### src/rtl/scan_index_gen.sv
// scan_index_gen: timed index sequencer for a one-hot decoder stage.
// The index sweeps a latched window [lo..hi] in up, down, ping-pong or
// one-shot order. Each index value is held for div+1 clock cycles.
module scan_index_gen #(
    parameter int IDX_W = 4,
    parameter int DIV_W = 16
) (
    input  logic             clk,
    input  logic             rst,
    input  logic             start,
    input  logic             stop,
    input  logic [1:0]       mode,
    input  logic [DIV_W-1:0] div,
    input  logic [IDX_W-1:0] first,
    input  logic [IDX_W-1:0] last,
    output logic [IDX_W-1:0] idx,
    output logic             idx_valid,
    output logic             busy,
    output logic             done
);

    typedef enum logic [1:0] {
        S_IDLE = 2'd0,
        S_RUN  = 2'd1,
        S_DONE = 2'd2
    } state_t;

    localparam logic [1:0] MODE_UP      = 2'd0;
    localparam logic [1:0] MODE_DOWN    = 2'd1;
    localparam logic [1:0] MODE_PING    = 2'd2;
    localparam logic [1:0] MODE_ONESHOT = 2'd3;

    localparam logic DIR_UP   = 1'b0;
    localparam logic DIR_DOWN = 1'b1;

    state_t           state_reg;
    logic [1:0]       mode_reg;
    logic [DIV_W-1:0] div_reg;
    logic [DIV_W-1:0] cnt_reg;
    logic [IDX_W-1:0] lo_reg;
    logic [IDX_W-1:0] hi_reg;
    logic [IDX_W-1:0] idx_reg;
    logic             dir_reg;
    logic             valid_reg;
    logic             busy_reg;
    logic             done_reg;

    // Window bounds ordered at latch time so lo <= hi always holds in RUN.
    logic             swap_in;
    logic [IDX_W-1:0] lo_in;
    logic [IDX_W-1:0] hi_in;

    assign swap_in = (first > last);

    generate
        for (genvar gi = 0; gi < IDX_W; gi++) begin : g_window
            assign lo_in[gi] = swap_in ? last[gi]  : first[gi];
            assign hi_in[gi] = swap_in ? first[gi] : last[gi];
        end
    endgenerate

    // Start index: DOWN sweeps begin at the top of the window.
    logic [IDX_W-1:0] start_idx;
    assign start_idx = (mode == MODE_DOWN) ? hi_in : lo_in;

    // Dwell boundary: this is the cycle on which a step is taken.
    logic dwell_end;
    assign dwell_end = (cnt_reg == div_reg);

    // Next index / direction for one step, with explicit wrap at the window
    // edges so the index never leaves [lo..hi].
    logic [IDX_W-1:0] step_idx_next;
    logic             step_dir_next;
    logic             step_finish;

    always_comb begin
        step_idx_next = idx_reg;
        step_dir_next = dir_reg;
        step_finish   = 1'b0;
        case (mode_reg)
            MODE_UP: begin
                if (idx_reg >= hi_reg) begin
                    step_idx_next = lo_reg;
                end else begin
                    step_idx_next = idx_reg + IDX_W'(1);
                end
            end
            MODE_DOWN: begin
                if (idx_reg <= lo_reg) begin
                    step_idx_next = hi_reg;
                end else begin
                    step_idx_next = idx_reg - IDX_W'(1);
                end
            end
            MODE_PING: begin
                if (dir_reg == DIR_UP) begin
                    if (idx_reg >= hi_reg) begin
                        // Turn around without repeating the endpoint.
                        step_dir_next = DIR_DOWN;
                        if (idx_reg > lo_reg) begin
                            step_idx_next = idx_reg - IDX_W'(1);
                        end
                    end else begin
                        step_idx_next = idx_reg + IDX_W'(1);
                    end
                end else begin
                    if (idx_reg <= lo_reg) begin
                        step_dir_next = DIR_UP;
                        if (idx_reg < hi_reg) begin
                            step_idx_next = idx_reg + IDX_W'(1);
                        end
                    end else begin
                        step_idx_next = idx_reg - IDX_W'(1);
                    end
                end
            end
            default: begin
                // One-shot: climb to hi, then finish after hi's dwell.
                if (idx_reg < hi_reg) begin
                    step_idx_next = idx_reg + IDX_W'(1);
                end else begin
                    step_finish = 1'b1;
                end
            end
        endcase
    end

    // Control FSM with registered outputs; stop in RUN overrides any step.
    always_ff @(posedge clk) begin
        if (rst) begin
            state_reg <= S_IDLE;
            mode_reg  <= MODE_UP;
            div_reg   <= '0;
            cnt_reg   <= '0;
            lo_reg    <= '0;
            hi_reg    <= '0;
            idx_reg   <= '0;
            dir_reg   <= DIR_UP;
            valid_reg <= 1'b0;
            busy_reg  <= 1'b0;
            done_reg  <= 1'b0;
        end else begin
            case (state_reg)
                S_IDLE: begin
                    done_reg <= 1'b0;
                    if (start && !stop) begin
                        state_reg <= S_RUN;
                        mode_reg  <= mode;
                        div_reg   <= div;
                        lo_reg    <= lo_in;
                        hi_reg    <= hi_in;
                        idx_reg   <= start_idx;
                        dir_reg   <= DIR_UP;
                        cnt_reg   <= '0;
                        valid_reg <= 1'b1;
                        busy_reg  <= 1'b1;
                    end
                end
                S_RUN: begin
                    if (stop) begin
                        state_reg <= S_IDLE;
                        cnt_reg   <= '0;
                        valid_reg <= 1'b0;
                        busy_reg  <= 1'b0;
                    end else if (dwell_end) begin
                        cnt_reg <= '0;
                        if (step_finish) begin
                            state_reg <= S_DONE;
                            valid_reg <= 1'b0;
                            busy_reg  <= 1'b0;
                            done_reg  <= 1'b1;
                        end else begin
                            idx_reg <= step_idx_next;
                            dir_reg <= step_dir_next;
                        end
                    end else begin
                        cnt_reg <= cnt_reg + DIV_W'(1);
                    end
                end
                S_DONE: begin
                    state_reg <= S_IDLE;
                    done_reg  <= 1'b0;
                end
                default: begin
                    state_reg <= S_IDLE;
                    valid_reg <= 1'b0;
                    busy_reg  <= 1'b0;
                    done_reg  <= 1'b0;
                end
            endcase
        end
    end

    assign idx       = idx_reg;
    assign idx_valid = valid_reg;
    assign busy      = busy_reg;
    assign done      = done_reg;

endmodule
### config.mk
export PLATFORM = ihp-sg13g2
export DESIGN_NAME = scan_index_gen
export DESIGN_NICKNAME = d
export VERILOG_FILES = /design/src/rtl/scan_index_gen.sv
export SDC_FILE = /design/constraint.sdc
export NUM_CORES = 1
export LEC_CHECK = 0
export BUFFER_PORTS_ARGS = -buffer_cell sg13g2_buf_2
export CELL_PAD_IN_SITES_DETAIL_PLACEMENT = 0
export CELL_PAD_IN_SITES_GLOBAL_PLACEMENT = 1
export CORE_UTILIZATION = 47
export DETAILED_ROUTE_END_ITERATION = 10
export GPL_TIMING_DRIVEN = 0
export PLACE_DENSITY_LB_ADDON = 0.1
export SLEW_MARGIN = 10
export SYNTH_ARGS = -nofsm -noshare
export SYNTH_HDL_FRONTEND = slang
export SYNTH_SLANG_ARGS = --single-unit
### constraint.sdc
create_clock -name clk -period 1.71 [get_ports clk]
set_input_delay 0.0855 -clock clk [delete_from_list [all_inputs] [get_ports clk]]
set_output_delay 0.0855 -clock clk [all_outputs]
set_load 0.1 [all_outputs]
### ihp-sg13g2_excerpts/config.mk
# Excerpt of ihp-sg13g2/config.mk
# A value set with ?= is a default, which the design's own settings replace.
export DONT_USE_CELLS += \
sg13g2_lgcp_1 \
sg13g2_sighold \
sg13g2_slgcp_1 \
sg13g2_dfrbp_2
export CORE_MARGIN ?= 17.5
export PLACE_DENSITY ?= 0.65
export MIN_ROUTING_LAYER    ?= Metal2
export MAX_ROUTING_LAYER    ?= Metal5
### ihp-sg13g2_excerpts/tech.lef
# Excerpt of ihp-sg13g2/lef/sg13g2_tech.lef
LAYER Metal1
  TYPE ROUTING ;
  DIRECTION HORIZONTAL ;
  PITCH 0.42 ;
  WIDTH 0.16 ;
END Metal1
LAYER Metal2
  TYPE ROUTING ;
  DIRECTION VERTICAL ;
  PITCH 0.48 ;
  WIDTH 0.20 ;
END Metal2
LAYER Metal3
  TYPE ROUTING ;
  DIRECTION HORIZONTAL ;
  PITCH 0.42 ;
  WIDTH 0.20 ;
END Metal3
LAYER Metal4
  TYPE ROUTING ;
  DIRECTION VERTICAL ;
  PITCH 0.48 ;
  WIDTH 0.20 ;
END Metal4
LAYER Metal5
  TYPE ROUTING ;
  DIRECTION HORIZONTAL ;
  PITCH 0.42 ;
  WIDTH 0.20 ;
END Metal5
# Excerpt of ihp-sg13g2/lef/sg13g2_stdcell.lef
SITE CoreSite
  CLASS CORE ;
  SIZE 0.48 BY 3.78 ;
END CoreSite
### ihp-sg13g2_excerpts/setRC.tcl
# Excerpt of ihp-sg13g2/setRC.tcl
# Resistance in kohm and capacitance in pF, per um of wire. Final timing uses extracted values instead.
set_layer_rc -layer Metal2 -resistance 2.53519E-03 -capacitance 1.69121E-04
set_layer_rc -layer Metal3 -resistance 1.54329E-03 -capacitance 1.82832E-04
set_layer_rc -layer Metal4 -resistance 6.31424E-04 -capacitance 1.66454E-04
set_layer_rc -layer Metal5 -resistance 6.84051E-04 -capacitance 8.57431E-05
set_wire_rc -signal -resistance 2.07259E-03 -capacitance 1.73072E-04
set_wire_rc -clock -resistance 2.48603E-03 -capacitance 1.44812E-04
### ihp-sg13g2_excerpts/cells.lib
/* An excerpt, not the whole library; the values are those that the flow read. It holds, for a
   selection of cell families, the type with the most total area after synthesis of the first run.
   It also covers part of the worst setup path after synthesis of the first run. Delay tables are
   given for some arcs of that path, cut to the rows and columns near its slews and loads. Where
   several tables fit an arc's edges, the slowest sets its delay; tables that set no delay on this
   path are left out. The other tables are samples, cut to their first index points. Everything else
   is left out. */
/* ihp-sg13g2/lib/sg13g2_stdcell_typ_1p20V_25C.lib */
library (sg13g2_stdcell_typ_1p20V_25C) {
  delay_model : table_lookup;
  capacitive_load_unit (1,pf);
  leakage_power_unit : "1pW";
  time_unit : "1ns";
  voltage_unit : "1V";
  nom_temperature : 25;
  nom_voltage : 1.2;
  operating_conditions (sg13g2_stdcell_typ_1p20V_25C) {
    process : 1;
    temperature : 25;
    voltage : 1.2;
  }
  lu_table_template (TIMING_DELAY_7x7ds1) {
    variable_1 : input_net_transition;
    variable_2 : total_output_net_capacitance;
  }
  power_lut_template (passive_POWER_7x1ds1) {
    variable_1 : input_transition_time;
  }
  cell (sg13g2_a21oi_1) {
    area : 9.072;
    cell_leakage_power : 114.477;
    pin (Y) {
      direction : "output";
      function : "!((A1*A2)+B1)";
      max_capacitance : 0.3;
      timing () {
        related_pin : "A2";
        timing_sense : negative_unate;
        timing_type : combinational;
        cell_fall (TIMING_DELAY_7x7ds1) {
          index_1 ("0.0186, 0.0966, 0.174");
          index_2 ("0.001, 0.0234");
          values ( \
            "0.0437264, 0.138243", \
            "0.0725252, 0.175583", \
            "0.0914559, 0.207923" \
          );
        }
      }
    }
    pin (A1) {
      direction : "input";
      capacitance : 0.00301392;
      rise_capacitance : 0.00298592;
      fall_capacitance : 0.00304192;
    }
    pin (A2) {
      direction : "input";
      capacitance : 0.00304949;
      rise_capacitance : 0.00309582;
      fall_capacitance : 0.00300316;
    }
    pin (B1) {
      direction : "input";
      capacitance : 0.00287829;
      rise_capacitance : 0.0029488;
      fall_capacitance : 0.00280779;
    }
  }
  cell (sg13g2_buf_8) {
    area : 23.5872;
    pin (X) {
      direction : "output";
      function : "A";
      max_capacitance : 2.4;
      timing () {
        related_pin : "A";
        timing_sense : positive_unate;
        timing_type : combinational;
        cell_rise (TIMING_DELAY_7x7ds1) {
          index_1 ("0.3294, 0.6408, 1.263");
          index_2 ("0.001, 0.1872");
          values ( \
            "0.153844, 0.234287", \
            "0.202884, 0.292883", \
            "0.269509, 0.377137" \
          );
        }
      }
    }
    pin (A) {
      direction : "input";
      capacitance : 0.00856578;
      rise_capacitance : 0.00870885;
      fall_capacitance : 0.00842272;
    }
  }
  cell (sg13g2_dfrbpq_1) {
    area : 48.9888;
    cell_leakage_power : 510.516;
    pin (Q) {
      direction : "output";
      function : "IQ";
      max_capacitance : 0.3;
      timing () {
        related_pin : "CLK";
        timing_sense : non_unate;
        timing_type : rising_edge;
        cell_rise (TIMING_DELAY_7x7ds1) {
          index_1 ("0.0186, 0.0966, 0.174");
          index_2 ("0.108, 0.18, 0.3");
          values ( \
            "0.456284, 0.655461, 0.98727", \
            "0.494267, 0.693571, 1.02603", \
            "0.519756, 0.718981, 1.05283" \
          );
        }
      }
    }
    pin (CLK) {
      direction : "input";
      capacitance : 0.00276968;
      rise_capacitance : 0.00296935;
      fall_capacitance : 0.00253673;
      internal_power () {
        rise_power (passive_POWER_7x1ds1) {
          index_1 ("0.0186, 0.0966");
          values ( \
            "0.0110468, 0.0106605" \
          );
        }
      }
    }
    pin (D) {
      direction : "input";
      capacitance : 0.00141962;
      rise_capacitance : 0.00140953;
      fall_capacitance : 0.00142972;
    }
    pin (RESET_B) {
      direction : "input";
      capacitance : 0.00508666;
      rise_capacitance : 0.00509659;
      fall_capacitance : 0.00507838;
    }
    ff (IQ,IQN) {
      clear : "RESET_B'";
      clocked_on : "CLK";
      next_state : "D";
    }
  }
  cell (sg13g2_mux2_1) {
    area : 18.144;
    pin (X) {
      direction : "output";
      function : "(!S*A0)+(S*A1)";
      max_capacitance : 0.3;
      timing () {
        related_pin : "S";
        timing_sense : negative_unate;
        timing_type : combinational;
        when : "(A0 * !A1)";
        cell_fall (TIMING_DELAY_7x7ds1) {
          index_1 ("0.174, 0.3294");
          index_2 ("0.001, 0.0234");
          values ( \
            "0.193266, 0.259153", \
            "0.223782, 0.289763" \
          );
        }
      }
    }
    pin (A0) {
      direction : "input";
      capacitance : 0.00278055;
      rise_capacitance : 0.00282301;
      fall_capacitance : 0.00273808;
    }
    pin (A1) {
      direction : "input";
      capacitance : 0.00288461;
      rise_capacitance : 0.0029269;
      fall_capacitance : 0.00284232;
    }
    pin (S) {
      direction : "input";
      capacitance : 0.00505031;
      rise_capacitance : 0.00509659;
      fall_capacitance : 0.00500403;
    }
  }
  cell (sg13g2_nand2_1) {
    area : 7.2576;
    cell_leakage_power : 81.2456;
    pin (Y) {
      direction : "output";
      function : "!(A*B)";
      max_capacitance : 0.3;
    }
    pin (A) {
      direction : "input";
      capacitance : 0.00288593;
      rise_capacitance : 0.00292764;
      fall_capacitance : 0.00284422;
    }
    pin (B) {
      direction : "input";
      capacitance : 0.00297812;
      rise_capacitance : 0.00309603;
      fall_capacitance : 0.0028602;
    }
  }
  cell (sg13g2_nor2_1) {
    area : 7.2576;
    cell_leakage_power : 82.9235;
    pin (Y) {
      direction : "output";
      function : "!(A+B)";
      max_capacitance : 0.3;
    }
    pin (A) {
      direction : "input";
      capacitance : 0.00304068;
      rise_capacitance : 0.00301218;
      fall_capacitance : 0.00306918;
    }
    pin (B) {
      direction : "input";
      capacitance : 0.00291906;
      rise_capacitance : 0.00299277;
      fall_capacitance : 0.00284534;
    }
  }
  cell (sg13g2_nor2b_2) {
    area : 12.7008;
    pin (Y) {
      direction : "output";
      function : "!(A+!B_N)";
      max_capacitance : 0.6;
      timing () {
        related_pin : "B_N";
        timing_sense : positive_unate;
        timing_type : combinational;
        cell_rise (TIMING_DELAY_7x7ds1) {
          index_1 ("0.0186, 0.0966");
          index_2 ("0.001, 0.0468, 0.078");
          values ( \
            "0.0785573, 0.213982, 0.30378", \
            "0.116584, 0.252127, 0.34221" \
          );
        }
      }
    }
    pin (A) {
      direction : "input";
      capacitance : 0.00567165;
      rise_capacitance : 0.00582798;
      fall_capacitance : 0.00551533;
    }
    pin (B_N) {
      direction : "input";
      capacitance : 0.00268047;
      rise_capacitance : 0.00272502;
      fall_capacitance : 0.00263592;
    }
  }
  cell (sg13g2_o21ai_1) {
    area : 9.072;
    pin (Y) {
      direction : "output";
      function : "!((A1+A2)*B1)";
      max_capacitance : 0.3;
      timing () {
        related_pin : "A1";
        timing_sense : negative_unate;
        timing_type : combinational;
        cell_rise (TIMING_DELAY_7x7ds1) {
          index_1 ("0.0186, 0.0966");
          index_2 ("0.001, 0.0234");
          values ( \
            "0.0668415, 0.223627", \
            "0.0953483, 0.256032" \
          );
        }
      }
    }
    pin (A1) {
      direction : "input";
      capacitance : 0.00337155;
      rise_capacitance : 0.00346418;
      fall_capacitance : 0.00327892;
    }
    pin (A2) {
      direction : "input";
      capacitance : 0.0033406;
      rise_capacitance : 0.00352754;
      fall_capacitance : 0.00315366;
    }
    pin (B1) {
      direction : "input";
      capacitance : 0.00320963;
      rise_capacitance : 0.00329962;
      fall_capacitance : 0.00311964;
    }
  }
}
# ---- Cells and area after synthesis of the first run, for the excerpt's cell types
# lib_cell n total_area_um2
set synth_cell_usage {}
lappend synth_cell_usage {dfrbpq_1 51 2498.4}
lappend synth_cell_usage {nand2_1 59 428.2}
lappend synth_cell_usage {nor2_1 54 391.9}
lappend synth_cell_usage {a21oi_1 41 372.0}
lappend synth_cell_usage {mux2_1 12 217.7}
lappend synth_cell_usage {o21ai_1 23 208.7}
lappend synth_cell_usage {buf_8 6 141.5}
lappend synth_cell_usage {nor2b_2 3 38.1}
lappend synth_cell_usage {{types not in the excerpt (29)} 197 2130.0}
lappend synth_cell_usage {{all cells} 446 6426.5}

# ---- Cell delays on the worst setup path before layout of the first run
# OpenSTA, ideal clock, no wires.
dict set report synth_path_start {
  path_type {register to register}
  launch_clk_at_ns 0.0000
}
# lib_cell arc edge_in_out input_transition_ns output_load_pF arc_delay_ns t_out_ns
set synth_path_arcs {}
lappend synth_path_arcs {dfrbpq_1 CLK->Q rise->rise 0.0000 0.1171 0.4725 0.4725}
lappend synth_path_arcs {buf_8 A->X rise->rise 0.4790 0.0344 0.1926 0.6651}
lappend synth_path_arcs {nor2b_2 B_N->Y rise->rise 0.0496 0.0059 0.1081 0.7732}
lappend synth_path_arcs {a221oi_1 C1->Y rise->fall 0.0484 0.0064 0.0490 0.8222}
lappend synth_path_arcs {o21ai_1 A1->Y fall->rise 0.0868 0.0209 0.2338 1.0560}
lappend synth_path_arcs {mux2_1 S->X rise->fall 0.2386 0.0028 0.2112 1.2672}
lappend synth_path_arcs {a221oi_1 C1->Y fall->rise 0.0351 0.0030 0.0822 1.3494}
lappend synth_path_arcs {a221oi_1 A2->Y rise->fall 0.1103 0.0032 0.1028 1.4522}
lappend synth_path_arcs {o21ai_1 A2->Y fall->rise 0.0845 0.0031 0.0986 1.5508}
lappend synth_path_arcs {a21oi_1 A2->Y rise->fall 0.0766 0.0014 0.0671 1.6178}
dict set report synth_path_end {
  arrival_ns 1.6178
  required_ns 1.5840
  slack_ns -0.0339
}

==> results of run 1 <==
[area by class of cell]
| cell class | instances | area (um^2) |
|---|---|---|
| tie cells | 51 | 370 |
| clock inverters | 5 | 27.2 |
| clock buffers | 11 | 145 |
| fillers | 777 | 5730 |
| plain buffers | 33 | 359 |
| multi-input cells | 350 | 3500 |
| repair buffers | 60 | 528 |
| flip-flops and latches | 51 | 2500 |
| inverters | 11 | 65.3 |
[per-stage QoR]
step | power [W] | TNS, ns | util | setup WS (ns) | std cells
finish | 0.00267 | 0 | 0.567 | 0.0966 | 572
global route | 0.00278 | 0 | 0.567 | 0.00550 | 572
CTS | 0.00267 | 0 | 0.564 | 0.0250 | 570
detailed placement | 0.00218 | -0.441 | 0.548 | -0.216 | 550
global placement | 0.00217 | 0 | 0.538 | 0.134 | 531
floorplan | 0.00205 | 0 | - | 0.134 | 496
[worst min-delay path: stages]
cell and delay, ns:
buf_2 0.06, nand2_1 0.03, a21oi_1 0.05
[worst max-delay path by stage]
stage                      start      to
after global routing      idx[2]  idx[1]
final                     idx[2]  idx[3]
after detailed placement  idx[1]  idx[1]
after floorplan           idx[3]  idx[2]
after CTS                 idx[1]  idx[1]
after global placement    idx[1]  idx[2]
[Yosys cell counts (2+ instances only)]
library cell  number
buf_8              6
nand2b_1          19
or2_1              4
xor2_1            24
a21o_1             2
buf_1             18
buf_2              9
nand2_1           59
nand3_1           11
or4_1              2
nor4_1             6
nor2b_1            8
dfrbpq_1          51
nand4_1            4
o21ai_1           23
nor2_1            54
a221oi_1          12
a22oi_1            4
mux2_1            12
a21oi_1           41
xnor2_1           13
nor3_2             2
and4_1             3
nor3_1            17
inv_1             10
nor2_2             5
and2_1            10
nor2b_2            3
a21oi_2            2
or3_1              5
[report_power, final]
group / internal (W) / switching (W)
Clock: 0.000216 / 0.000274
Sequential: 0.00166 / 0.0000267
Combinational: 0.000212 / 0.000284
Total: 0.00209 / 0.000584
[placed cells by master, fill, tap and decap left out, drive strengths merged]
master | Yosys | routed
nor3 | 19 | 19
tiehi | 1 | 51
a221oi | 12 | 12
or3 | 5 | 5
nor2b | 11 | 11
or2 | 4 | 4
and2 | 10 | 10
nand3b | 1 | 1
xor2 | 24 | 24
nor2 | 59 | 59
nand4 | 4 | 4
a22oi | 4 | 4
nand3 | 11 | 11
nand2 | 59 | 59
dfrbpq | 51 | 51
dlygate4sd3 | 0 | 1
and4 | 4 | 4
or4 | 2 | 2
nand2b | 20 | 20
a21o | 2 | 2
xnor2 | 13 | 13
a21oi | 43 | 43
buf | 33 | 103
o21ai | 23 | 23
and3 | 1 | 1
nor4 | 7 | 7
inv | 11 | 16
mux2 | 12 | 12
[logic make-up after synthesis]
kind of cell,Yosys count
AND/OR/NAND/NOR,217
multiplexers,12
XOR/XNOR,37
other,1
AO/OA/AOI/OAI,84
buffers and inverters,44
flip-flops,51
[repair_timing]
item,4_1_cts,5_1_grt
pin swaps,2,2
setup buffers,4,1
hold buffers,0,1
endpoints found under the setup margin,4,12
gates resized for setup,1,6
endpoints found under the hold margin,0,1
[layer usage]
metal,global-route usage,vias up,share of wire,wire length (um)
Metal1,-,1746,-,-
Metal2,0.185,1456,0.47,6040
Metal3,0.138,60,0.50,6480
Metal4,0,0,0.033,421
Metal5,0,-,0,0
==> results.sh, run 1 <==
export IMPL_globalplace_congestion=0.509
export IMPL_reg2reg_setup_slack_ns=0.1
export IMPL_vias_per_cell=5.70
export IMPL_cp_num_cells=12
export IMPL_synthMuxAreaShare=0.0339
export IMPL_layout_drive_gt1_share=0.147
export IMPL_wirelength_mm=12.9
export IMPL_finalSetupViolations=0
export IMPL_timing_slew_headroom=0.789
export IMPL_synth_area_top_cells="dfrbpq_1 39%, nand2_1 6.7%, nor2_1 6.1%"
export IMPL_num_nets_final=597
export IMPL_power_density_nw_per_um2=356
export IMPL_critPathMaxStageDelay_ns=0.20
export IMPL_crit_chain="buf_8 > inv_4 > buf_2 > nor2_2 > a221oi_1 > buf_2 > or2_1 > buf_8 > mux2_1 > a221oi_1 > or3_1 > a21oi_1"
export IMPL_hold_end="div_reg[13]"
export IMPL_finClkSkew_ns=0.0103
export IMPL_synth_top_cell_area_share=0.389
export IMPL_rsz0062_at_grt="no"
export IMPL_synthXorXnorAreaFrac=0.0836
export IMPL_cpMaxStageDelayCell="dfrbpq_2"
export IMPL_synth_seq_cells=51
export IMPL_fmax_ghz=0.620
export IMPL_crit_family="buffers and inverters"
export IMPL_postSynthCellCount=446
export IMPL_synth_top_cell_by_area="dfrbpq_1"
export IMPL_synth_compound_area_frac=0.133
export IMPL_wl_per_cell_um=22.6
export IMPL_critPathBufInv=5
export IMPL_yosys_warnings=1
export IMPL_grt_ovfl_total=0
export IMPL_placed_area_um2=7250
export IMPL_synth_distinct_cells=37
export IMPL_dieArea_um2=23100
export IMPL_path_clk_slew_ns=0.06
export IMPL_outcome="finished, final reports clean"
export IMPL_seq_area_frac_synth=0.389
export IMPL_period_minus_slack_ns=1.61
export IMPL_crit_type="reg2reg"
export IMPL_fin_crit_sh=0.943
export IMPL_ios=37
export IMPL_rows=30
export IMPL_drc_errors=0
export IMPL_synthFlopType="dfrbpq_1"
export IMPL_holdPathStages=3
export IMPL_critPathLaunchType="flop"
export IMPL_io_buffers=35
export IMPL_synth_comb_area_leader="simple AND/OR/NAND/NOR gates"
export IMPL_firstDrtPassIters=4
export IMPL_n_tap_cell=0
export IMPL_drv_fanout=0
export IMPL_final_area_um2=7500
export IMPL_die_h_um=152
export IMPL_cts_tree="done"
export IMPL_slew_violations=0
export IMPL_grt_pass1_wl_mm=21.4
export IMPL_track_usage=0.0795
export IMPL_cp_arrival_ns=1.74
export IMPL_drt_iter0_drc=223
export IMPL_cts_sinks=51
export IMPL_hold_violations=0
export IMPL_htree_levels=3
export IMPL_r2r_cells=12
export IMPL_syn_to_final_growth_pct=16.7
export IMPL_dp_hpwl_mm=10.4
export IMPL_maxCapViolCount=0
export IMPL_power_leakage_nw=382
export IMPL_clock_latency_ns=0.24
export IMPL_synth_cell_area_um2=6430
export IMPL_cts_root_buffer="buf_4"
export IMPL_grt_antenna_before_repair=0
export IMPL_grt_start_max_net_pins=9
export IMPL_rr_endpoint="idx[3]"
export IMPL_hold_slack_ns=0.0156
export IMPL_synth_avg_cell_area_um2=14.4
export IMPL_cp_required_ns=1.84
export IMPL_crit_fanout=8
export IMPL_min_from="div[13]"
export IMPL_tightest_slew_ns=0.529
export IMPL_ant_nets=0
export IMPL_n_antenna_cell=0
export IMPL_start_util=0.486
export IMPL_irDropWorstVdd_v=0.00381
export IMPL_yosys_area_share_simple=0.295
export IMPL_grt_pass1_vias=3513
export IMPL_reg2reg_from="idx[2]"
export IMPL_core_um2=13200
export IMPL_crit_path_end_kind="flop"
export IMPL_clockBufferDepth=2
export IMPL_min_path_type="in2reg"
export IMPL_cts_buffers=9
export IMPL_vias=3262
export IMPL_die_x_um=152
Power figures use the tool's default switching activity.
==> inputs of run 2 (changes only) <==
Settings changed: PLACE_DENSITY_LB_ADDON 0.1 to 0.2, TNS_END_PERCENT set to 5.
==> run 2 against run 1 <==
  * Non-clock buffer count grew 9
  * Die area unchanged
  * Combinational power up 3%
  * Clock power decreased by 0.8%
  * Count of clock-buffer cells in the layout unchanged
  * Core utilization rose by 0.85 points
  * Via count rose by 0.86%
  * Critical endpoint is now idx[2]
  * Largest cell class unchanged
  * Largest power group unchanged
  * Highest routed layer unchanged
==> results.sh, run 2 (synthesis results as in run 1) <==
export IMPL_grt_pass1_vias=3481
export IMPL_drc_errors=0
export IMPL_wl_metal4_um=262
export IMPL_final_area_um2=7610
export IMPL_setup_slack_ns=0.0881
export IMPL_pre_cts_slack_ns=-0.222
export IMPL_syn_to_final_growth_pct=18.5
export IMPL_cts_root_buffer="buf_4"
export IMPL_p_switching_w=0.000586
export IMPL_hold_violations=0
export IMPL_grt_start_max_net_pins=9
export IMPL_cts_buffers=9
export IMPL_grt_ovfl_total=0
export IMPL_clock_latency_ns=0.23
export IMPL_firstDrtPassIters=4
export IMPL_clockBufferDepth=2
export IMPL_reg2reg_from="idx[1]"
export IMPL_min_from="div[13]"
export IMPL_drt_iter0_drc=242
export IMPL_layout_commonest_cell="nand2_1"
export IMPL_crit_path_start="idx[1]"
export IMPL_ant_nets=0
export IMPL_seqPwrFrac=0.629
export IMPL_n_tap_cell=0
export IMPL_power_w=0.00268
export IMPL_grt_antenna_before_repair=0
export IMPL_die_h_um=152
export IMPL_cts_sinks=51
export IMPL_drv_fanout=0
export IMPL_fin_crit_sh=0.948
export IMPL_layout_drive_gt1_share=0.151
export IMPL_min_path_type="in2reg"
export IMPL_placed_area_um2=7250
export IMPL_maxCapViolCount=0
export IMPL_ios=37
export IMPL_crit_path_end_kind="flop"
export IMPL_globalplace_congestion=0.519
export IMPL_track_usage=0.0786
export IMPL_rows=30
export IMPL_final_cell_mix="59 x nand2_1, 54 x nor2_1, 51 x tiehi"
export IMPL_power_density_nw_per_um2=352
export IMPL_timing_slew_headroom=0.863
export IMPL_period_minus_slack_ns=1.62
export IMPL_dp_hpwl_mm=10.4
export IMPL_start_util=0.486
export IMPL_grt_pass1_wl_mm=21.3
export IMPL_vias_per_cell=5.66
export IMPL_num_nets_final=606
export IMPL_power_leakage_nw=382
export IMPL_finalSetupViolations=0
export IMPL_die_x_um=152
export IMPL_vias=3290
export IMPL_wl_per_cell_um=22.6
export IMPL_crit_type="reg2reg"
export IMPL_combPwrFrac=0.190
export IMPL_cp_arrival_ns=1.73
export IMPL_fmax_ghz=0.617
export IMPL_finClkSkew_ns=0.00483
export IMPL_cts_tree="done"
export IMPL_htree_levels=3
export IMPL_io_buffers=35
export IMPL_crit_fanout=8
export IMPL_cp_required_ns=1.82
export IMPL_wl_metal3_mm=6.71
export IMPL_core_um2=13200
export IMPL_wl_metal2_mm=6.14
export IMPL_hold_slack_ns=0.0233
export IMPL_final_util=0.576
export IMPL_n_antenna_cell=0
export IMPL_outcome="finished, final reports clean"
export IMPL_slew_violations=0
export IMPL_path_clk_slew_ns=0.05
export IMPL_dieArea_um2=23100
export IMPL_netSwitchingFraction=0.218
export IMPL_tightest_slew_ns=0.343
export IMPL_critPathLaunchType="flop"
export IMPL_wirelength_mm=13.1
export IMPL_p_clk_frac=0.181
export IMPL_rsz0062_at_grt="yes"
export IMPL_irDropWorstVdd_v=0.00617
export IMPL_p_int_w=0.00210
==> run 2: cell types whose count changed in the layout (fill, tap and decap cells not counted), sizes merged <==
cell,delta
dlygate4sd3,+2
buf,+7
==> run 2: per-layer routing <==
metal / vias to the layer above / GRT usage / part of all wire
Metal1: 1770 / - / -
Metal2: 1465 / 0.174 / 0.47
Metal3: 55 / 0.143 / 0.51
Metal4: 0 / 0.000589 / 0.020
Metal5: - / 0 / 0
==> run 2: critical path, cell delays in order (launching register included) <==
cell and delay [ns]:
dfrbpq_2 0.20, buf_8 0.07, buf_4 0.10, nor2b_2 0.12, a221oi_1 0.07, o21ai_1 0.12
buf_2 0.12, buf_2 0.10, mux2_1 0.16, a221oi_1 0.10, a221oi_1 0.12, o21ai_1 0.13
a21oi_1 0.09
==> run 2: layout make-up <==
class                           count  area [um^2]
Clock buffer                       11          145
Buffer                             33          354
Inverter                           11         65.3
Timing Repair Buffer               69          613
Sequential cell                    51         2500
Clock inverter                      5         27.2
Multi-Input combinational cell    350         3540
Fill cell                         752         5610
Tie cell                           51          370
==> run 2: power groups by stage <==
stage                     logic (W)  clock network (W)  registers (W)
after detailed placement   0.000474                  0        0.00171
final                      0.000511           0.000486        0.00169
after floorplan            0.000324                  0        0.00173
after global placement     0.000457                  0        0.00171
after CTS                  0.000483           0.000505        0.00169
after global routing       0.000562           0.000545        0.00169
==> run 2: stage by stage <==
step                setup TNS [ns]  std cells
floorplan                 -0.00906        496
global placement                 0        531
detailed placement          -0.476        550
CTS                              0        571
global route               -0.0735        581
finish                           0        581
==> run 2: repair_timing <==
action	in CTS	in global routing
pin swaps	2	10
setup buffers	4	8
resized for setup	2	8
hold buffers	1	2
endpoints found under the setup margin	4	12
hold endpoints to repair	1	2
==> run 2: worst paths after layout <==
check / cells after the start / to / slack [ns]
setup / recovery: 12 / idx[2] / 0.09
hold / removal: 3 / div_reg[13] / 0.02
setup reg to reg: 12 / idx[2] / 0.09
hold reg to reg: 2 / done / 0.30
==> inputs of run 3 (changes only) <==
==> constraint.sdc (replaced) <==
create_clock -name clk -period 1.71 [get_ports clk]
set_input_delay 0.171 -clock clk [delete_from_list [all_inputs] [get_ports clk]]
set_output_delay 0.171 -clock clk [all_outputs]
set_load 0.1 [all_outputs]
==> run 3 against run 2 <==
  * Worst hold slack better by 0.069 ns
  * Critical path depth unchanged
  * Cell count down 0.52%
  * Wire length is essentially flat
  * Clock power about the same
  * Clock skew hardly changed
  * Non-clock buffer count fell by 3
  * Largest power group unchanged
  * Highest routed layer unchanged
==> results.sh, run 3 (synthesis results as in run 1) <==
export IMPL_wirelength_mm=13.1
export IMPL_vias_per_cell=5.69
export IMPL_crit_family="compound AO/OA/AOI/OAI gates"
export IMPL_grt_start_max_net_pins=9
export IMPL_path_clk_slew_ns=0.05
export IMPL_firstDrtPassIters=4
export IMPL_irDropWorstVdd_v=0.00617
export IMPL_vias=3287
export IMPL_globalplace_congestion=0.519
export IMPL_crit_path_end_kind="flop"
export IMPL_rows=30
export IMPL_drt_iter0_drc=239
export IMPL_final_cell_mix="59 x nand2_1, 54 x nor2_1, 51 x tiehi"
export IMPL_seq_area_um2=2500
export IMPL_clockBufferDepth=2
export IMPL_power_leakage_nw=385
export IMPL_critPathBufInv=4
export IMPL_wl_per_cell_um=22.7
export IMPL_cts_tree="done"
export IMPL_die_h_um=152
export IMPL_die_x_um=152
export IMPL_hold_slack_ns=0.0923
export IMPL_min_path_type="in2reg"
export IMPL_crit_type="reg2reg"
export IMPL_critPathMaxStageDelay_ns=0.20
export IMPL_finClkSkew_ns=0.00482
export IMPL_finalSetupViolations=0
export IMPL_r2r_cells=12
export IMPL_cts_buffers=9
export IMPL_grt_pass1_vias=3481
export IMPL_multi_input_area_um2=3540
export IMPL_grt_ovfl_total=0
export IMPL_cts_root_buffer="buf_4"
export IMPL_dp_cells=550
export IMPL_grt_antenna_before_repair=0
export IMPL_layout_drive_gt1_share=0.152
export IMPL_syn_to_final_growth_pct=17.7
export IMPL_rsz0062_at_grt="yes"
export IMPL_power_density_nw_per_um2=354
export IMPL_core_um2=13200
export IMPL_cts_sinks=51
export IMPL_cp_num_cells=12
export IMPL_n_tap_cell=0
export IMPL_maxCapViolCount=0
export IMPL_drv_fanout=0
export IMPL_rr_endpoint="idx[2]"
export IMPL_reg2reg_setup_slack_ns=0.08
export IMPL_cpMaxStageDelayCell="dfrbpq_2"
export IMPL_hold_buffers=0
export IMPL_io_buffers=35
export IMPL_crit_fanout=8
export IMPL_slew_violations=0
export IMPL_outcome="finished, final reports clean"
export IMPL_reg2reg_from="idx[1]"
export IMPL_n_antenna_cell=0
export IMPL_num_nets_final=603
export IMPL_period_minus_slack_ns=1.63
export IMPL_drc_errors=0
export IMPL_fin_crit_sh=0.953
export IMPL_n_fill_cell=754
export IMPL_tightest_slew_ns=0.342
export IMPL_hold_violations=0
export IMPL_crit_top_cell="a221oi_1"
export IMPL_track_usage=0.0786
export IMPL_htree_levels=3
export IMPL_ant_nets=0
export IMPL_grt_pass1_wl_mm=21.3
export IMPL_endpoint="idx[2]"
export IMPL_ios=37
export IMPL_critPathLaunchType="flop"
export IMPL_cp_arrival_ns=1.74
export IMPL_layout_commonest_cell="nand2_1"
export IMPL_dieArea_um2=23100
export IMPL_final_util=0.572
export IMPL_timing_slew_headroom=0.863
export IMPL_cp_required_ns=1.82
export IMPL_crit_path_start="idx[1]"
export IMPL_final_cells=578
export IMPL_start_util=0.486
export IMPL_clock_latency_ns=0.23
export IMPL_crit_chain="buf_8 > buf_4 > nor2b_2 > a221oi_1 > o21ai_1 > buf_2 > buf_2 > mux2_1 > a221oi_1 > a221oi_1 > o21ai_1 > a21oi_1"
export IMPL_fmax_ghz=0.614
export IMPL_dp_hpwl_mm=10.4
run 3: cell types whose count changed in the layout (fill, tap and decap cells not counted):
cell	change
dlygate4sd3_1	-3
run 3: final cells by class:
class	count	area share
Buffer	33	0.0468
Clock buffer	11	0.0192
Clock inverter	5	0.00360
Inverter	11	0.00864
Multi-Input combinational cell	350	0.467
Sequential cell	51	0.331
Tie cell	51	0.0489
Timing Repair Buffer	66	0.0746
run 3: worst min-delay path by stage:
| stage | start | endpoint | slack (ns) | cells after the start |
|---|---|---|---|---|
| 2_1_floorplan | div[0] | div_reg[0] | 0.28 | 2 |
| 4_1_cts | rst | done | 0.08 | 2 |
| 6_report | rst | done | 0.09 | 2 |
| 3_5_place_dp | done | done | 0.29 | 2 |
| 5_1_grt | div[12] | div_reg[12] | 0.08 | 3 |
| 3_3_place_gp | done | done | 0.29 | 2 |
run 3: stage by stage:
stage | setup slack, ns | power (W) | TNS [ns] | cell area (um^2)
floorplan | -0.00906 | 0.00205 | -0.00906 | 6790
global placement | 0.0625 | 0.00217 | 0 | 7110
detailed placement | -0.222 | 0.00218 | -0.476 | 7250
CTS | 0.0122 | 0.00267 | 0 | 7460
global route | -0.0657 | 0.00279 | -0.0735 | 7560
finish | 0.0804 | 0.00268 | 0 | 7560
run 3: timing repair:
item / in CTS / in global routing
endpoints found under the setup margin: 4 / 12
resized for setup: 2 / 8
pin swaps: 2 / 10
setup buffers: 4 / 8
run 3: metal layers:
metal | global-route usage | routed length, um | vias to the layer above
Metal5 | 0 | 0 | -
Metal2 | 0.174 | 6160 | 1465
Metal3 | 0.143 | 6710 | 59
Metal4 | 0.000589 | 262 | 0
Metal1 | - | - | 1763
run 3: power breakdown:
group | internal, W | switching, W
logic | 0.000216 | 0.000291
clock network | 0.000216 | 0.000269
registers | 0.00166 | 0.0000250
total | 0.00209 | 0.000585
run 3: worst register-to-register path: stages, from the launching register on:
cell and delay (ns):
dfrbpq_2 0.20, buf_8 0.07, buf_4 0.10, nor2b_2 0.12, a221oi_1 0.07, o21ai_1 0.12, buf_2 0.12, buf_2 0.10
mux2_1 0.16, a221oi_1 0.10, a221oi_1 0.13, o21ai_1 0.12, a21oi_1 0.09
